**src/rtl/sub_pkg.sv**
```systemverilog
// Shared defaults and result payload type for the pipelined subtractor.
// SUB_RES_T(W) builds the width-specific payload struct inside parameterized modules.
`ifndef SUB_PKG_SV
`define SUB_PKG_SV

`define SUB_RES_T(W) struct packed { logic bo; logic [(W)-1:0] diff; }

package sub_pkg;

   localparam int unsigned DEF_WIDTH   = 4;
   localparam int unsigned DEF_LATENCY = 3;

   typedef `SUB_RES_T(DEF_WIDTH) sub_res_t;

endpackage

`endif

```
**src/rtl/sub_stage.sv**
```systemverilog
// One pipeline register: valid bit plus result payload, advancing only when enabled.
module sub_stage #(
   parameter type T = sub_pkg::sub_res_t
) (
   input  logic clk,
   input  logic rst_n,
   input  logic en,
   input  logic valid_d,
   input  T     data_d,
   output logic valid_q,
   output T     data_q
);

   always_ff @(posedge clk or negedge rst_n) begin
      if (!rst_n) begin
         valid_q <= 1'b0;
         data_q  <= '0;
      end else if (en) begin
         valid_q <= valid_d;
         data_q  <= data_d;
      end
   end

endmodule

```
**src/rtl/subtractor_pipe_t.sv**
```systemverilog
// WIDTH-bit subtractor with borrow in/out, carried through LATENCY registered stages
// under a global valid/ready stall; the result is computed before stage 0.
module subtractor_pipe_t
   import sub_pkg::*;
#(
   parameter int unsigned WIDTH   = DEF_WIDTH,
   parameter int unsigned LATENCY = DEF_LATENCY
) (
   input  logic             clk,
   input  logic             rst_n,
   input  logic             in_valid,
   output logic             in_ready,
   input  logic [WIDTH-1:0] a,
   input  logic [WIDTH-1:0] b,
   input  logic             bi,
   output logic             out_valid,
   input  logic             out_ready,
   output logic [WIDTH-1:0] diff,
   output logic             bo
);

   localparam int unsigned LAST = LATENCY - 1;

   typedef `SUB_RES_T(WIDTH) res_t;

   logic           stall;
   logic           en;
   logic [WIDTH:0] full;
   res_t           res_in;
   logic           valid_s [LATENCY];
   res_t           data_s  [LATENCY];

   // Payload is zeroed for bubbles so idle operand values never enter the pipe.
   always_comb begin
      full   = {1'b0, a} - {1'b0, b} - {{WIDTH{1'b0}}, bi};
      res_in = '0;
      if (in_valid) begin
         res_in.bo   = full[WIDTH];
         res_in.diff = full[WIDTH-1:0];
      end
   end

   // Whole pipe freezes while the head result is waiting; no bubble squeezing.
   assign stall    = out_valid && !out_ready;
   assign en       = !stall;
   assign in_ready = !stall;

   for (genvar k = 0; k < LATENCY; k++) begin : g_stage
      if (k == 0) begin : g_first
         sub_stage #(.T(res_t)) u_stage (
            .clk     (clk),
            .rst_n   (rst_n),
            .en      (en),
            .valid_d (in_valid),
            .data_d  (res_in),
            .valid_q (valid_s[k]),
            .data_q  (data_s[k])
         );
      end else begin : g_next
         sub_stage #(.T(res_t)) u_stage (
            .clk     (clk),
            .rst_n   (rst_n),
            .en      (en),
            .valid_d (valid_s[k-1]),
            .data_d  (data_s[k-1]),
            .valid_q (valid_s[k]),
            .data_q  (data_s[k])
         );
      end
   end

   assign out_valid = valid_s[LAST];
   assign diff      = data_s[LAST].diff;
   assign bo        = data_s[LAST].bo;

endmodule
```
**config.mk**
```make
export PLATFORM = ihp-sg13g2
export DESIGN_NAME = subtractor_pipe_t
export DESIGN_NICKNAME = d
export VERILOG_FILES = /design/src/rtl/sub_pkg.sv /design/src/rtl/sub_stage.sv /design/src/rtl/subtractor_pipe_t.sv
export SDC_FILE = /design/constraint.sdc
export NUM_CORES = 1
export LEC_CHECK = 0
export ABC_AREA = 1
export BUFFER_PORTS_ARGS = -buffer_cell sg13g2_buf_2
export CORE_MARGIN = 18
export CORE_UTILIZATION = 36
export DETAILED_ROUTE_END_ITERATION = 10
export GPL_ROUTABILITY_DRIVEN = 0
export PLACE_DENSITY_LB_ADDON = 0.3
export SLEW_MARGIN = 20
export SYNTH_ARGS = -nofsm -noshare
export SYNTH_HDL_FRONTEND = slang
export SYNTH_SLANG_ARGS = --single-unit
```
**constraint.sdc**
```tcl
create_clock -name clk -period 1 [get_ports clk]
set_clock_uncertainty 0.2 [all_clocks]
set_input_delay 0.05 -clock clk [delete_from_list [all_inputs] [get_ports clk]]
set_output_delay 0.05 -clock clk [all_outputs]
set_load 0.05 [all_outputs]
```
**ihp-sg13g2_excerpts/config.mk**
```make
# Excerpt of ihp-sg13g2/config.mk
# A value set with ?= is a default, which the design's own settings replace.
export DONT_USE_CELLS += \
sg13g2_lgcp_1 \
sg13g2_sighold \
sg13g2_slgcp_1 \
sg13g2_dfrbp_2
export CORE_MARGIN ?= 17.5
export PLACE_DENSITY ?= 0.65
export MIN_ROUTING_LAYER    ?= Metal2
export MAX_ROUTING_LAYER    ?= Metal5
```
**ihp-sg13g2_excerpts/tech.lef**
```lef
# Excerpt of ihp-sg13g2/lef/sg13g2_tech.lef
LAYER Metal1
  TYPE ROUTING ;
  DIRECTION HORIZONTAL ;
  PITCH 0.42 ;
  WIDTH 0.16 ;
END Metal1
LAYER Metal2
  TYPE ROUTING ;
  DIRECTION VERTICAL ;
  PITCH 0.48 ;
  WIDTH 0.20 ;
END Metal2
LAYER Metal3
  TYPE ROUTING ;
  DIRECTION HORIZONTAL ;
  PITCH 0.42 ;
  WIDTH 0.20 ;
END Metal3
LAYER Metal4
  TYPE ROUTING ;
  DIRECTION VERTICAL ;
  PITCH 0.48 ;
  WIDTH 0.20 ;
END Metal4
LAYER Metal5
  TYPE ROUTING ;
  DIRECTION HORIZONTAL ;
  PITCH 0.42 ;
  WIDTH 0.20 ;
END Metal5
# Excerpt of ihp-sg13g2/lef/sg13g2_stdcell.lef
SITE CoreSite
  CLASS CORE ;
  SIZE 0.48 BY 3.78 ;
END CoreSite
```
**ihp-sg13g2_excerpts/setRC.tcl**
```tcl
# Excerpt of ihp-sg13g2/setRC.tcl
# kohm/um and pF/um, for estimates until the routed wires are extracted.
set_layer_rc -layer Metal2 -resistance 2.53519E-03 -capacitance 1.69121E-04
set_layer_rc -layer Metal3 -resistance 1.54329E-03 -capacitance 1.82832E-04
set_layer_rc -layer Metal4 -resistance 6.31424E-04 -capacitance 1.66454E-04
set_layer_rc -layer Metal5 -resistance 6.84051E-04 -capacitance 8.57431E-05
set_wire_rc -signal -resistance 2.07259E-03 -capacitance 1.73072E-04
set_wire_rc -clock -resistance 2.48603E-03 -capacitance 1.44812E-04
```
**ihp-sg13g2_excerpts/cells.lib**
```liberty
/* Excerpt of the cell library that the flow read, with its values unchanged. Cells: for some kinds
   of gate, the type with the most total area after synthesis of the first run. Some cells of the
   worst setup path after synthesis of the first run are included. Delay tables are given for some
   arcs of that path, cut to the rows and columns near its slews and loads. Where several tables fit
   an arc's edges, the slowest sets its delay; tables that set no delay on this path are left out.
   Everything else is left out. */
/* ihp-sg13g2/lib/sg13g2_stdcell_typ_1p20V_25C.lib */
library (sg13g2_stdcell_typ_1p20V_25C) {
  delay_model : table_lookup;
  capacitive_load_unit (1,pf);
  leakage_power_unit : "1pW";
  time_unit : "1ns";
  voltage_unit : "1V";
  input_threshold_pct_fall : 50;
  input_threshold_pct_rise : 50;
  nom_temperature : 25;
  nom_voltage : 1.2;
  output_threshold_pct_fall : 50;
  output_threshold_pct_rise : 50;
  slew_lower_threshold_pct_fall : 20;
  slew_lower_threshold_pct_rise : 20;
  slew_upper_threshold_pct_fall : 80;
  slew_upper_threshold_pct_rise : 80;
  operating_conditions (sg13g2_stdcell_typ_1p20V_25C) {
    process : 1;
    temperature : 25;
    voltage : 1.2;
  }
  lu_table_template (TIMING_DELAY_7x7ds1) {
    variable_1 : input_net_transition;
    variable_2 : total_output_net_capacitance;
  }
  cell (sg13g2_a21o_1) {
    area : 12.7008;
    pin (X) {
      direction : "output";
      function : "((A1*A2)+B1)";
      max_capacitance : 0.3;
      timing () {
        related_pin : "B1";
        timing_sense : positive_unate;
        timing_type : combinational;
        when : "(A1 * !A2)";
        cell_fall (TIMING_DELAY_7x7ds1) {
          index_1 ("0.0186, 0.0966");
          index_2 ("0.001, 0.0234");
          values ( \
            "0.0901402, 0.154753", \
            "0.12255, 0.187535" \
          );
        }
      }
    }
    pin (A1) {
      direction : "input";
      capacitance : 0.00271758;
    }
    pin (A2) {
      direction : "input";
      capacitance : 0.00280734;
    }
    pin (B1) {
      direction : "input";
      capacitance : 0.00263163;
    }
  }
  cell (sg13g2_buf_4) {
    area : 14.5152;
    pin (X) {
      direction : "output";
      function : "A";
      max_capacitance : 1.2;
      timing () {
        related_pin : "A";
        timing_sense : positive_unate;
        timing_type : combinational;
        cell_rise (TIMING_DELAY_7x7ds1) {
          index_1 ("0.0186, 0.0966");
          index_2 ("0.001, 0.0936");
          values ( \
            "0.0708627, 0.146472", \
            "0.112562, 0.189354" \
          );
        }
      }
    }
    pin (A) {
      direction : "input";
      capacitance : 0.00370215;
    }
  }
  cell (sg13g2_dfrbpq_1) {
    area : 48.9888;
    cell_leakage_power : 510.516;
    pin (Q) {
      direction : "output";
      function : "IQ";
      max_capacitance : 0.3;
      timing () {
        related_pin : "CLK";
        timing_sense : non_unate;
        timing_type : rising_edge;
        cell_rise (TIMING_DELAY_7x7ds1) {
          index_1 ("0.0186, 0.0966");
          index_2 ("0.0234, 0.039, 0.0648, 0.108");
          values ( \
            "0.221556, 0.264872, 0.336742, 0.456284", \
            "0.259702, 0.303134, 0.374646, 0.494267" \
          );
        }
      }
    }
    pin (CLK) {
      direction : "input";
      capacitance : 0.00276968;
    }
    pin (D) {
      direction : "input";
      capacitance : 0.00141962;
    }
    pin (RESET_B) {
      direction : "input";
      capacitance : 0.00508666;
    }
    ff (IQ,IQN) {
      clear : "RESET_B'";
      clocked_on : "CLK";
      next_state : "D";
    }
  }
  cell (sg13g2_inv_2) {
    area : 7.2576;
    pin (Y) {
      direction : "output";
      function : "!(A)";
      max_capacitance : 0.6;
      timing () {
        related_pin : "A";
        timing_sense : negative_unate;
        timing_type : combinational;
        cell_fall (TIMING_DELAY_7x7ds1) {
          index_1 ("0.0186, 0.0966");
          index_2 ("0.001, 0.0468, 0.078");
          values ( \
            "0.0173028, 0.0716669, 0.106156", \
            "0.0342181, 0.117249, 0.15504" \
          );
        }
      }
    }
    pin (A) {
      direction : "input";
      capacitance : 0.00567488;
    }
  }
  cell (sg13g2_mux2_1) {
    area : 18.144;
    cell_leakage_power : 246.339;
    pin (X) {
      direction : "output";
      function : "(!S*A0)+(S*A1)";
      max_capacitance : 0.3;
    }
    pin (A0) {
      direction : "input";
      capacitance : 0.00278055;
    }
    pin (A1) {
      direction : "input";
      capacitance : 0.00288461;
    }
    pin (S) {
      direction : "input";
      capacitance : 0.00505031;
    }
  }
  cell (sg13g2_nand2_2) {
    area : 10.8864;
    cell_leakage_power : 160.595;
    pin (Y) {
      direction : "output";
      function : "!(A*B)";
      max_capacitance : 0.6;
    }
    pin (A) {
      direction : "input";
      capacitance : 0.00559162;
    }
    pin (B) {
      direction : "input";
      capacitance : 0.00571313;
    }
  }
}
```
### Word-level counts from Yosys, hierarchy flattened

Cells that the tools add are included.

* logic and storage cells: 15
* ROM bits: 0
* bits in latches: 0
* output and inout bits: 7
* bits in writable memories: 0
* memories: 0
* bits of input ports: 13
* register bits after elaboration: 18

* equal/unequal tests: 0
* bitwise gates (word level): 0
* reduce and logical (&&, ||, !) cells: 3
* order comparisons: 0
* shift operators: 0
* multiplexer cells: 1
* add/subtract/negate cells: 2
* div/mod/pow operators: 0
* $mul: 0

Operator list (count)
* $mux W5: 1
* $sub A4 B4 Y5: 1
* $sub A5 B1 Y5: 1
* $logic_not A1 Y1: 2
* $logic_and A1 B1 Y1: 1

### Logic depth before layout (Yosys ltp)

Gate-level depths: netlist of the first run.

* depth after elaboration: 3
* gate-level depth with buffers: 10
* mapped depth without buffers: 10

### Modules after synthesis

Synthesis of the first run repeated with hierarchy kept, for this count alone.

* cells, all modules: 105
* area total of the unflattened synthesis: 1749.1 sq um

By module, submodules not included
* sub_stage: instances 3, cells each 25, area an instance 489.9 sq um, sequential area each 293.9 sq um
* subtractor_pipe_t: instances 1, cells each 30, area an instance 279.4 sq um, sequential area each 0.0 sq um

### Worst setup path before layout of the first run

Ideal clock, no wire load.

* path kind: flip-flop to flip-flop
* from: reg g_stage[2].g_next.u_stage.valid_q
* to: reg g_stage[0].g_first.u_stage.valid_q
* buffers on the path: 1
* library setup time: 0.119 ns
* required time: 0.681 ns
* data arrival time: 0.900 ns
* setup slack: -0.219 ns
* cell stages (with the launch flop): 7
* period minus slack after synthesis: 1.219 ns
* cell sequence: dfrbpq_1 nor2b_1 buf_4 inv_2 nand2_2 inv_2 a21o_1

* word-level cells in the longest chain between the ends: 1

Ends and longest elaborated chain
* start, declared: line sub_stage.sv:10 `output logic valid_q,`
* start signal, assigned: line sub_stage.sv:19 `valid_q <= valid_d;`
* $logic_and A1 B1 Y1: line subtractor_pipe_t.sv:44 `assign stall = out_valid && !out_ready;`
* end signal, assigned: line sub_stage.sv:19
* end, declared: line sub_stage.sv:10

Every way passes these cells.
A chain may end at the register's enable or synchronous reset.

### Worst setup path after layout of the first run

* from: reg g_stage[2].g_next.u_stage.valid_q
* to: reg g_stage[2].g_next.u_stage.data_q[4] (netlist bit)

* word-level cells in the longest chain between the ends: 1

Ends and longest elaborated chain
* $logic_and A1 B1 Y1: line subtractor_pipe_t.sv:44
* end signal, assigned: line sub_stage.sv:20 `data_q <= data_d;`
* end, declared: line sub_stage.sv:11 `output T data_q`

Every way passes these cells.

### Cells and area after synthesis of the first run, for the excerpt's cell types

Cells by type
* dfrbpq_1: count 18, total area 881.8 sq um
* mux2_1: count 8, total area 145.2 sq um
* nand2_2: count 9, total area 98.0 sq um
* inv_2: count 3, total area 21.8 sq um
* buf_4: count 1, total area 14.5 sq um
* a21o_1: count 1, total area 12.7 sq um
* types not in the excerpt (14): count 43, total area 382.8 sq um
* total: count 83, total area 1556.8 sq um

### Worst setup path after synthesis of the first run, arc by arc

Ideal clock, no wire load.

* path kind: flip-flop to flip-flop
* launch clock arrival: 0.0000 ns

Arc by arc
* dfrbpq_1: timing arc CLK to Q, edges rise to rise, input transition 0.0000 ns, output load 0.0523 pF, arc delay 0.2928 ns
* nor2b_1: timing arc B_N to Y, edges rise to rise, input transition 0.2189 ns, output load 0.0039 pF, arc delay 0.1527 ns
* buf_4: timing arc A to X, edges rise to rise, input transition 0.0533 ns, output load 0.0492 pF, arc delay 0.1291 ns
* inv_2: timing arc A to Y, edges rise to fall, input transition 0.0657 ns, output load 0.0646 pF, arc delay 0.1201 ns
* nand2_2: timing arc A to Y, edges fall to rise, input transition 0.1078 ns, output load 0.0151 pF, arc delay 0.0693 ns
* inv_2: timing arc A to Y, edges rise to fall, input transition 0.0564 ns, output load 0.0109 pF, arc delay 0.0402 ns
* a21o_1: timing arc B1 to X, edges fall to fall, input transition 0.0291 ns, output load 0.0014 pF, arc delay 0.0957 ns

* data arrival time: 0.9000 ns
* required time: 0.6811 ns
* setup slack: -0.2189 ns

==> flow_results.org, run 1 <==
** Flow run
- The tool flagged a number of max-cap violations equal to 0.

** STA
- Max-fanout violation count :: 0
- Setup_tns :: 0 ns
- Setup slack on the critical path of the routed design comes to 0.02442 ns.
- The final hold violation count was 1.
- Worst slack on hold paths :: -0.0002005 ns
- Setup repair after global routing could not meet its margin everywhere.
- Setup violations remaining at the end of the flow were counted as 0.
- The max-slew violation count came to 0.
- In the finished design, the share of the clock period the worst path needs comes to 0.9756.
- Subtracting the final worst setup slack from the clock period gives 0.9756 ns.
- At the pin with the least slew margin, the transition time is 0.1821 ns.
- Relative slew slack :: 0.9274
- Based on the critical path, the design can be clocked at up to 1.025 GHz.

** Die
- The die is 101.8 µm tall.
- Die Footprint :: 10360 µm²
- Effective utilization at floorplan :: 0.3711
- Core region area :: 4195 µm²
- Number of ports placed on the die boundary :: 20
- Total number of tap cells :: 0
- Measured along the x axis, the die boundary spans 101.8 µm.
- Number of rows created at floorplan :: 17

** Worst setup path
- Required time of the critical path :: 0.87 ns
- Critical path type :: flop to flop
- STA classifies the critical path endpoint as a flop.
- Largest fanout on the critical path :: 5
- The worst setup path is launched from a flop.
- For the worst setup path, the data arrival time is 0.85 ns.

** Layout
- From synthesis to final layout, the design area changed by 27.39%.
- Number of antenna cells inserted :: 0
- Core occupancy in the finished layout :: 0.4728
- Final-stage net count :: 135
- In the layout the commonest cells are buf_2 (24), dfrbpq_1 (17), buf_1 (10).
- Leaving out fill and tap cells, the most frequent cell in the layout is buf_2.
- Of the cells placed in the final design, the portion with a size suffix greater than 1 is 0.3770.

** Yosys
- Of the total synthesized cell area, the portion taken by AND, OR, NAND and NOR gates is 0.1713.
- Flop and latch count out of synthesis :: 18
- Cell taking the most area after synthesis :: dfrbpq_1
- Largest cells by area after synthesis :: dfrbpq_1 (57%), mux2_1 (9.3%), nand2_2 (6.3%)
- The share of synthesized area in the top cell type comes to 0.5664.
- Number of nets produced by synthesis :: 96
- Library cells used by synthesis :: 20
- Dominant combinational cell family by area after synthesis :: simple AND/OR/NAND/NOR gates
- Mux share of post-synthesis cell area :: 0.09324
- XOR/XNOR share of the synthesized area :: 0.01865
- Count of warnings emitted by yosys :: 1
- After technology mapping, the gate count stands at 83.
- For this run, the leading register cell type out of synthesis is dfrbpq_1.
- Synthesized-area fraction occupied by ao, oa, aoi and oai cells :: 0.08508
- Per-instance average area after synthesis :: 18.76 µm²
- Total standard cell area after synthesis :: 1557 µm²
- Sequential area share after synthesis :: 0.5664

** Pwr
- Internal power comes to 1.559 mW.
- Leakage :: 150.7 nW
- Across the VDD grid, the largest voltage drop is 4.151 mV.
- Of the total power, combinational logic draws 0.257.
- Summed over all nets, the switching power comes to 0.4975 mW.
- Power spread over the standard cell area amounts to 1037 nW/µm².
- Reg power frac :: 0.616
- Switching share of power :: 0.2419
- Clock network power share :: 0.127

** Route
- Drt pass-1 iters :: 2
- After the first detailed-routing iteration, the DRC count stood at 22.
- WL/cell :: 18.08 µm
- Routed wire length :: 2206 µm
- DRC viols :: 0
- After detailed routing, the number of vias per cell comes to 4.902.
- Remaining antenna violation count :: 0
- Summing over every cut layer, the via total after detailed routing is 598.

** Clocking
- Buffers inserted during clock tree synthesis total 5.
- The clock net in this run drives a total of 18 sinks.
- The H-tree was split into 2 levels.
- Clock root buffer :: buf_2
- In this run, post-CTS hold repair placed 7 buffers.
- Clock tree from TritonCTS :: done
- After clock tree synthesis, the clock-pin slew on the worst setup and hold paths is 0.06 ns.
- At the later pin of the worst-skew pair, clock insertion delay measures 0.18 ns.
- In this run the deepest clock path goes through 2 buffers.

** Global routing
- For this run, global-route usage on Metal3 was measured as 0.05961.
- Vias in the first global route :: 672
- For this run, global-route usage on Metal2 was measured as 0.07140.
- Wire length of the first global-routing pass :: 3736 µm
- Maximum number of pins on one net before global-route repair :: 9
- For this run, global-route usage on Metal4 was measured as 0.
- Across every metal layer, demand over resource in global routing totals 0.03244.
- Layer with the highest usage :: Metal2
- The number of antenna violations at the first check in global routing was 0.
- Total gr overflow :: 0

** Min path
- Kind of path behind the tightest hold check :: input port to flop

** Place
- Post-detailed-placement half-perimeter wirelength :: 1667 µm
- Prior to clock tree synthesis, the placed netlist has a worst setup slack of 0.001069 ns.
- In this run the tool buffered the top-level ports with 19 buffer cells.

** Status
- Status :: complete, but fails checks
- Failing checks :: negative hold slack
-- routing by layer --
metal	wire length, µm	part of all wire
Metal3	1093	0.50
Metal5	0	0
Metal4	0	0
Metal2	1112	0.50
-- stage by stage --
stage | power (mW) | hold slack [ns] | cells | area [µm²]
floorplan | 1.650 | -0.05299 | 83 | 1582
global placement | 1.762 | 0.06076 | 102 | 1756
detailed placement | 1.770 | 0.06344 | 102 | 1756
CTS | 2.054 | -0.06681 | 117 | 1941
global route | 2.151 | -0.007865 | 122 | 1983
finish | 2.057 | -0.0002005 | 122 | 1983
-- final timing paths --
path / start / to / slack, ns / cells past startpoint
worst max-delay path: g_stage[2].g_next.u_stage.valid_q$_DFFE_PN0N_ / g_stage[2].g_next.u_stage.data_q[4]$_DFFE_PN0N_ / 0.02 / 4
worst min-delay path: out_ready / g_stage[0].g_first.u_stage.data_q[0]$_DFFE_PN0N_ / -0.0002 / 6
worst max register to register: g_stage[2].g_next.u_stage.valid_q$_DFFE_PN0N_ / g_stage[2].g_next.u_stage.data_q[4]$_DFFE_PN0N_ / 0.02 / 4
worst min register to register: g_stage[0].g_first.u_stage.data_q[2]$_DFFE_PN0N_ / g_stage[0].g_first.u_stage.data_q[2]$_DFFE_PN0N_ / 0.09 / 2
max in group asynchronous: rst_n / g_stage[2].g_next.u_stage.data_q[4]$_DFFE_PN0N_ / 0.10 / 3
min in group asynchronous: rst_n / g_stage[1].g_next.u_stage.data_q[1]$_DFFE_PN0N_ / 0.25 / 2
-- logic make-up after synthesis --
logic type      Yosys count
simple gates             29
flops                    18
compound gates           13
buf+inv                  13
mux                       8
xor+xnor                  2
-- what timing repair did --
item / 4_1_cts / 5_1_grt
hold endpoints to repair: 14 / 1
endpoints found under the setup margin: 1 / 14
setup buffers: 1 / 7
cloned: 0 / 0
pin swaps: 0 / 4
gates resized for setup: 1 / 1
-- cells in the mapped netlist (3+ instances only) --
master and n:
inv_2 3, nor2_2 3, nand2_1 9, nand2_2 9, inv_1 3, a21oi_1 3, dfrbpq_1 18, nor2b_1 3
o21ai_1 7, mux2_1 8, buf_1 4
-- layout make-up --
cell class / instances / area, µm²
clock inverter: 2 / 10.89
multi-input combinational: 52 / 577.0
fill: 253 / 2212
timing repair buffer: 38 / 406.4
clock buffer: 5 / 45.36
inverter: 7 / 59.88
sequential: 18 / 883.6
-- worst max-delay path, cell delays in order, from the launching register on --
cell and delay, ns:
dfrbpq_2 0.20, nor2b_2 0.12, buf_8 0.10, buf_2 0.09
mux2_1 0.16
-- registers in the layout, indices dropped and copies added, names as in the netlist --
| signal | flops |
|---|---|
| g_stage.g_next.u_stage.valid_q | 2 |
| g_stage.g_first.u_stage.valid_q | 1 |
| g_stage.g_next.u_stage.data_q | 10 |
| g_stage.g_first.u_stage.data_q | 5 |
-- power by group through the flow --
stage | sequential (mW) | combinational, mW | clock [mW]
6_report | 1.27 | 0.529 | 0.261
5_1_grt | 1.28 | 0.570 | 0.302
4_1_cts | 1.27 | 0.511 | 0.274
3_5_place_dp | 1.28 | 0.486 | 0
3_3_place_gp | 1.28 | 0.480 | 0
2_1_floorplan | 1.31 | 0.341 | 0
Note: power is estimated with default switching activity, not from simulation.
==> run 2: changes to the inputs <==
Settings changed: BUFFER_PORTS_ARGS -buffer_cell sg13g2_buf_2 to unset, CORE_UTILIZATION 36 to 34, DONT_BUFFER_PORTS set to 1.
==> flow_results.org, run 2 (synthesized netlist as in run 1, its figures left out) <==
** Die
- The die outline width is 103.7 µm (was 101.8 µm).
- Number of rows created at floorplan :: 17 (unchanged)
- Die Y :: 103.7 µm (was 101.8 µm)
- The effective utilization at floorplan was 0.3605 (was 0.3711).
- Die Footprint :: 10750 µm² (was 10360 µm²)
- Core region area :: 4318 µm² (was 4195 µm²)
- Total number of tap cells :: 0 (unchanged)
- The boundary pin count is 20 (unchanged).

** Clocking
- The clock tree from TritonCTS was done (unchanged).
- Total number of H-tree levels :: 2 (unchanged)
- The clock input transition at the sequential cells of the worst setup and hold paths was 0.05 ns (was 0.06 ns).
- Cts bufs inserted :: 5 (unchanged)
- The number of clock sinks is 18 (unchanged).
- The insertion delay to the later sink of the worst-skew pair came to 0.19 ns (was 0.18 ns).
- The buffer type at the clock tree root is buf_2 (unchanged).
- Longest Clk Path Bufs :: 2 (unchanged)

** Worst setup path
- The endpoint arrival time on the critical path is 0.73 ns (was 0.85 ns).
- The instance count on the critical path is 1 (was 4).
- Cell family with the largest share of critical-path delay :: buffers and inverters (was flip-flops)
- The first element of the critical path is rst_n (was g_stage[2].g_next.u_stage.valid_q$_DFFE_PN0N_).
- Worst reg2reg path depth :: 4 (unchanged)
- The start-to-end type of the worst setup path is input port to async pin (was flop to flop).
- Combined buffer and inverter count along the critical path :: 1 (was 2)
- The minimum setup slack among reg-to-reg paths was 0.02 ns (about the same).
- Worst reg2reg path endpoint :: g_stage[1].g_next.u_stage.data_q[3]$_DFFE_PN0N_ (was g_stage[2].g_next.u_stage.data_q[4]$_DFFE_PN0N_)
- Master of the slowest instance on the critical path :: dlygate4sd3_1 (was dfrbpq_2)
- End of the critical path :: g_stage[1].g_next.u_stage.data_q[3]$_DFFE_PN0N_ (was g_stage[2].g_next.u_stage.data_q[4]$_DFFE_PN0N_)
- Endpoint class of the critical path :: async pin (was flop)
- Worst-path cell chain :: dlygate4sd3_1 (was nor2b_2 -> buf_8 -> buf_2 -> mux2_1)
- Worst flop-to-flop path startpoint :: g_stage[2].g_next.u_stage.valid_q$_DFFE_PN0N_ (unchanged)
- Startpoint types :: input port (was flop)
- The required time of the worst setup path is 0.73 ns (was 0.87 ns).
- The maximum net fanout on the critical path was 18 (was 5).
- Maximum single-stage delay on the critical path :: 0.68 ns (was 0.20 ns)

** Route
- The amount of wire on Metal4 after detailed routing was 5 µm (was 0 µm).
- The iteration count of the initial detailed-routing pass came to 2 (unchanged).
- Via count normalized by instance count :: 5.036 (was 4.902)
- The detailed-routed wire length on Metal3 was 1117 µm (was 1093 µm).
- The post-route antenna net violation count came to 0 (unchanged).
- Wire length the detailed router placed on Metal2 :: 1142 µm (was 1112 µm)
- First-iteration detailed-routing DRC count :: 27 (was 22)
- The average wire per cell in the routed design is 20.22 µm (was 18.08 µm).
- The number of design rule violations left after detail routing was 0 (unchanged).
- The total detailed-routing wirelength is 2265 µm (was 2206 µm).
- The via count is 564 (was 598).

** Global routing
- The via count of the first global-routing pass was 583 (was 672).
- Wire length of the first global-routing pass :: 3700 µm (was 3736 µm)
- Maximum number of pins on one net before global-route repair :: 19 (was 9)
- The overflow left after global routing was 0 (unchanged).
- Total track usage :: 0.03310 (was 0.03244)
- The number of antenna violations at the first check in global routing came to 0 (unchanged).

** Layout
- The flip-flop count of the largest register, all copies and words added came to 10 (unchanged).
- Most frequent cells in the layout: dfrbpq_1 (17), buf_1 (15), nand2_2 (9), nand2_1 (9) (was buf_2 (24), dfrbpq_1 (17), buf_1 (10)).
- The number of nets in the finished design was 124 (was 135).
- The total inserted antenna cells came to 0 (unchanged).
- The most common cell after layout, fill and taps aside was dfrbpq_1 (was buf_2).
- Final-layout fill cell count :: 261 (was 253)
- Top flop regs: g_stage.g_next.u_stage.data_q (10), g_stage.g_first.u_stage.data_q (5), g_stage.g_next.u_stage.valid_q (2) (unchanged).
- Most flops, register :: g_stage.g_next.u_stage.data_q (unchanged)
- The layout cell share with drive strength beyond 1 is 0.2768 (was 0.3770).
- Synth-to-Final Area Change :: 23.89% (was 27.39%)

** STA
- # setup viols final :: 13 (was 0)
- Worst slack on hold paths :: -0.1919 ns (was -0.0002005 ns)
- The final critical-path setup slack is -0.006922 ns (was 0.02442 ns).
- Highest Clock Rate :: 0.9931 GHz (was 1.025 GHz)
- The time the final worst path needs with I/O delays and setup was 1.007 ns (was 0.9756 ns).
- The max-fanout violation count is 1 (was 0).
- RSZ-0062 raised after global routing :: true (unchanged)
- Number of pins with negative max-slew slack in the final report :: 0 (unchanged)
- The final hold violation count is 2 (was 1).
- The setup TNS came to -0.06274 ns (was 0 ns).
- The slew at the pin closest to its max-slew limit came to 0.4863 ns (was 0.1821 ns).
- The max-slew headroom at the worst pin was 0.8061 (was 0.9274).
- Share of the cycle needed by the critical path after routing :: 1.007 (was 0.9756)

** Status
- Failing checks :: negative hold slack, max-fanout violations, negative setup slack (was negative hold slack)
- Status: complete, but fails checks (unchanged).

** Pwr
- The cell area power density is 1067 nW/µm² (was 1037 nW/µm²).
- Leakage :: 161.9 nW (was 150.7 nW)
- The highest ir drop seen on vdd is 5.305 mV (was 4.151 mV).
- Total power :: 2.057 mW (about the same)

** Place
- IO buf count :: 0 (was 19)
- Minimum setup slack after placement :: 0.01383 ns (was 0.001069 ns)

** Min path
- The worst hold path startpoint was a[0] (was out_ready).
- Kind of path behind the tightest hold check :: input port to flop (unchanged)

** Flow run
- The number of max-capacitance violations reported came to 0 (unchanged).
-- run 2: per-stage QoR --
| step | std cells | utilization | instance area, µm² |
|---|---|---|---|
| 5_1_grt | 112 | 0.4466 | 1929 |
| 2_1_floorplan | 83 | - | 1582 |
| 4_1_cts | 106 | 0.4269 | 1843 |
| 6_report | 112 | 0.4466 | 1929 |
| 3_3_place_gp | 87 | 0.3731 | 1611 |
| 3_5_place_dp | 87 | 0.3731 | 1611 |
-- run 2: worst min path at each step --
stage	cells after the start	to	slack, ns
after detailed placement	0	g_stage[2].g_next.u_stage.data_q[0]$_DFFE_PN0N_	-0.04
after CTS	0	g_stage[1].g_next.u_stage.valid_q$_DFFE_PN0N_	-0.25
after global placement	0	g_stage[2].g_next.u_stage.data_q[1]$_DFFE_PN0N_	-0.04
after floorplan	0	g_stage[0].g_first.u_stage.data_q[0]$_DFFE_PN0N_	-0.05
final	3	g_stage[0].g_first.u_stage.data_q[0]$_DFFE_PN0N_	-0.19
after global routing	3	g_stage[0].g_first.u_stage.data_q[0]$_DFFE_PN0N_	-0.19
-- run 2: timing repair --
item | in CTS | in global routing
hold buffers | 8 | 1
setup buffers | 3 | 5
setup endpoints to repair | 4 | 13
endpoints found under the hold margin | 35 | 20
gates resized for setup | 3 | 5
-- run 2: final cells by class --
class | instances | area [µm²] | area share
Clock buffer | 6 | 52.62 | 0.02728
Timing Repair Buffer | 27 | 333.9 | 0.1731
Sequential cell | 18 | 883.6 | 0.4581
Inverter | 7 | 59.88 | 0.03104
Multi-Input combinational cell | 52 | 587.9 | 0.3048
Clock inverter | 2 | 10.89 | 0.005644
-- run 2: worst reg2reg max path: cells and delay by family (launching register included) --
family	cells	stage delay, ns
buf+inv	2	0.19
mux	1	0.16
flops	1	0.19
simple gates	1	0.12
-- run 2: routing by layer --
| metal | global-route usage | vias up | share of wire |
|---|---|---|---|
| Metal5 | 0 | - | 0 |
| Metal4 | 0 | 0 | 0.0022 |
| Metal3 | 0.05612 | 2 | 0.49 |
| Metal1 | - | 335 | - |
| Metal2 | 0.07910 | 227 | 0.50 |
-- run 2: where the power goes --
part / total, mW / switching, mW / internal (mW)
Combinational: 0.519 / 0.295 / 0.224
Clock: 0.273 / 0.156 / 0.116
Sequential: 1.27 / 0.0485 / 1.22
==> run 3: changes to the inputs <==
Settings changed: SETUP_SLACK_MARGIN set to 0.5.
==> flow_results.org, run 3 (synthesized netlist as in run 1, its figures left out) <==
** Status
- Status :: complete, but fails checks (unchanged)
- Failing checks: negative hold slack (was negative hold slack, max-fanout violations, negative setup slack).

** Worst setup path
- The start-to-end type of the worst setup path was flop to flop (was input port to async pin).
- Required time of the critical path :: 0.86 ns (was 0.73 ns)
- Largest fanout on the critical path :: 6 (was 18)
- Worst-path cell chain: nor2b_2 -> buf_8 -> inv_8 -> nand2_2 -> a21oi_2 -> o21ai_1 -> o21ai_1 (was dlygate4sd3_1).
- The slowest cell on the critical path was dfrbpq_2 (was dlygate4sd3_1).
- The endpoint arrival time on the critical path was 0.83 ns (was 0.73 ns).
- Maximum single-stage delay on the critical path :: 0.19 ns (was 0.68 ns)
- Most used cell, CP :: o21ai_1
- Startpoint types :: flop (was input port)
- Cell family with the largest share of critical-path delay :: flip-flops (was buffers and inverters)
- Endpoint class of the critical path :: flop (was async pin)
- The number of buffer and inverter instances along the worst setup path was 2 (was 1).

** Clocking
- Longest Clk Path Bufs :: 2 (unchanged)
- Skew-Pair Late Insertion Delay :: 0.19 ns (about the same)
- Clock root buffer :: buf_2 (unchanged)
- The clock buffer count from CTS is 5 (unchanged).
- The clock tree from TritonCTS was done (unchanged).
- Clock edge transition at the registers on the reported setup and hold paths :: 0.06 ns (was 0.05 ns)
- The number of levels in the clock H-tree is 2 (unchanged).
- The number of clock sinks came to 18 (unchanged).

** Route
- The detailed router's first-iteration violation count was 18 (was 27).
- The post-route antenna net violation count is 0 (unchanged).
- The total detailed-routing wirelength came to 2117 µm (was 2265 µm).
- Drt pass-1 iters :: 2 (unchanged)
- Routed via count :: 519 (was 564)
- The average wire per cell in the routed design came to 21.17 µm (was 20.22 µm).
- The number of design rule violations left after detail routing came to 0 (unchanged).
- The number of vias per cell is 5.190 (was 5.036).

** Layout
- The final cell count without fillers came to 100 (was 112).
- Top flop regs :: g_stage.g_next.u_stage.data_q (10), g_stage.g_first.u_stage.data_q (5), g_stage.g_next.u_stage.valid_q (2) (unchanged)
- Number of antenna cells inserted :: 0 (unchanged)
- The most common cell after layout, fill and taps aside is dfrbpq_1 (unchanged).
- The flip-flop count of the largest register, all copies and words added came to 10 (unchanged).
- Most frequent cells in the layout :: dfrbpq_1 (12), nand2_2 (11), buf_2 (10) (was dfrbpq_1 (17), buf_1 (15), nand2_2 (9), nand2_1 (9))
- The number of nets in the finished design came to 113 (was 124).
- Final non-filler cell area :: 1858 µm² (was 1929 µm²)
- Share of cells above drive strength 1 :: 0.4700 (was 0.2768)
- Synth-to-Final Area Change :: 19.35% (was 23.89%)
- The most flop-heavy register was g_stage.g_next.u_stage.data_q (unchanged).
- The share of the core filled with cells is 0.4303 (was 0.4466).

** STA
- Post-layout worst setup margin :: 0.02996 ns (was -0.006922 ns)
- The max-fanout violation count came to 0 (was 1).
- The setup TNS is 0 ns (was -0.06274 ns).
- The share of the clock period used by the worst path was 0.9700 (was 1.007).
- RSZ-0062 raised after global routing: true (unchanged).
- The time the final worst path needs with I/O delays and setup came to 0.9700 ns (was 1.007 ns).
- # setup viols final :: 0 (was 13)
- The final hold violation count came to 30 (was 2).
- The max-slew headroom at the worst pin came to 0.9482 (was 0.8061).
- The final hold slack was -0.2467 ns (was -0.1919 ns).
- Number of pins with negative max-slew slack in the final report :: 0 (unchanged)
- The slew at the pin closest to its max-slew limit was 0.1299 ns (was 0.4863 ns).
- Highest Clock Rate :: 1.031 GHz (was 0.9931 GHz)

** Pwr
- The highest ir drop seen on vdd was 3.187 mV (was 5.305 mV).
- The cell area power density is 1125 nW/µm² (was 1067 nW/µm²).
- The leakage component of the power is 166.2 nW (was 161.9 nW).

** Die
- Die Y :: 103.7 µm (unchanged)
- Number of ports placed on the die boundary :: 20 (unchanged)
- The area inside the core boundary is 4318 µm² (unchanged).
- Total number of tap cells :: 0 (unchanged)
- The effective utilization at floorplan is 0.3605 (unchanged).
- Number of rows created at floorplan :: 17 (unchanged)
- The die outline width is 103.7 µm (unchanged).
- The area of the die came to 10750 µm² (unchanged).

** Global routing
- The number of antenna violations at the first check in global routing was 0 (unchanged).
- Maximum number of pins on one net before global-route repair :: 19 (unchanged)
- Wire length of the first global-routing pass :: 3528 µm (was 3700 µm)
- The all-layer global routing usage came to 0.03202 (was 0.03310).
- The overflow left after global routing is 0 (unchanged).
- Vias in the first global route :: 591 (was 583)

** Place
- Post-detailed-placement half-perimeter wirelength :: 1583 µm
- The number of instances in the placed design is 83 (was 87).
- Minimum setup slack after placement :: 0.01800 ns (was 0.01383 ns)
- The cell area after placement came to 1591 µm² (was 1611 µm²).
- IO buf count :: 0 (unchanged)

** Flow run
- The number of max-capacitance violations reported was 0 (unchanged).

** Min path
- Kind of path behind the tightest hold check :: input port to async pin (was input port to flop)
## run 3: report_power, final
group | total (mW) | internal [mW] | switching (mW)
registers | 1.41 | 1.23 | 0.176
logic | 0.417 | 0.251 | 0.166
clock network | 0.264 | 0.105 | 0.158
## run 3: worst register-to-register path: cells and delay by family (launching register included)
kind	cells	stage delay, ns
and+or+nand+nor	2	0.17
AOI/OAI and AO/OA	3	0.17
buffers and inverters	2	0.12
DFF	1	0.19
## run 3: layer usage
| metal | vias to the layer above | GRT usage | routed length, µm |
|---|---|---|---|
| Metal5 | - | 0 | 0 |
| Metal4 | 0 | 0 | 0 |
| Metal3 | 0 | 0.06187 | 1146 |
| Metal2 | 207 | 0.06630 | 971 |
| Metal1 | 312 | - | - |
## run 3: stage by stage
step	power [mW]	hold slack, ns
floorplan	1.764	-0.05299
global placement	1.704	-0.04474
detailed placement	1.714	-0.04390
CTS	2.097	-0.2501
global route	2.186	-0.2720
finish	2.090	-0.2467
## run 3: final cells by class
type	count	area (µm²)
repair buffers	16	244.9
flip-flops and latches	18	892.7
clock buffers	5	45.36
multi-input cells	52	604.2
fillers	259	2460
clock inverters	2	10.89
inverters	7	59.88
## run 3: final timing paths
kind / cells after the start / start / slack (ns) / endpoint
min in group clk: 3 / a[0] / -0.19 / g_stage[0].g_first.u_stage.data_q[0]$_DFFE_PN0N_
worst max-delay path: 7 / g_stage[2].g_next.u_stage.valid_q$_DFFE_PN0N_ / 0.03 / g_stage[0].g_first.u_stage.data_q[1]$_DFFE_PN0N_
worst max register to register: 7 / g_stage[2].g_next.u_stage.valid_q$_DFFE_PN0N_ / 0.03 / g_stage[0].g_first.u_stage.data_q[1]$_DFFE_PN0N_
worst min register to register: 2 / g_stage[1].g_next.u_stage.data_q[0]$_DFFE_PN0N_ / 0.09 / g_stage[1].g_next.u_stage.data_q[0]$_DFFE_PN0N_
worst min-delay path: 0 / rst_n / -0.25 / g_stage[1].g_next.u_stage.data_q[2]$_DFFE_PN0N_
max in group asynchronous: 0 / rst_n / 0.82 / g_stage[1].g_next.u_stage.valid_q$_DFFE_PN0N_
## run 3: timing repair
item	4_1_cts	5_1_grt
endpoints found under the setup margin	25	25
pin swaps	4	1
gates resized for setup	16	3
setup buffers	7	3
cloned	0	0
hold endpoints to repair	33	32
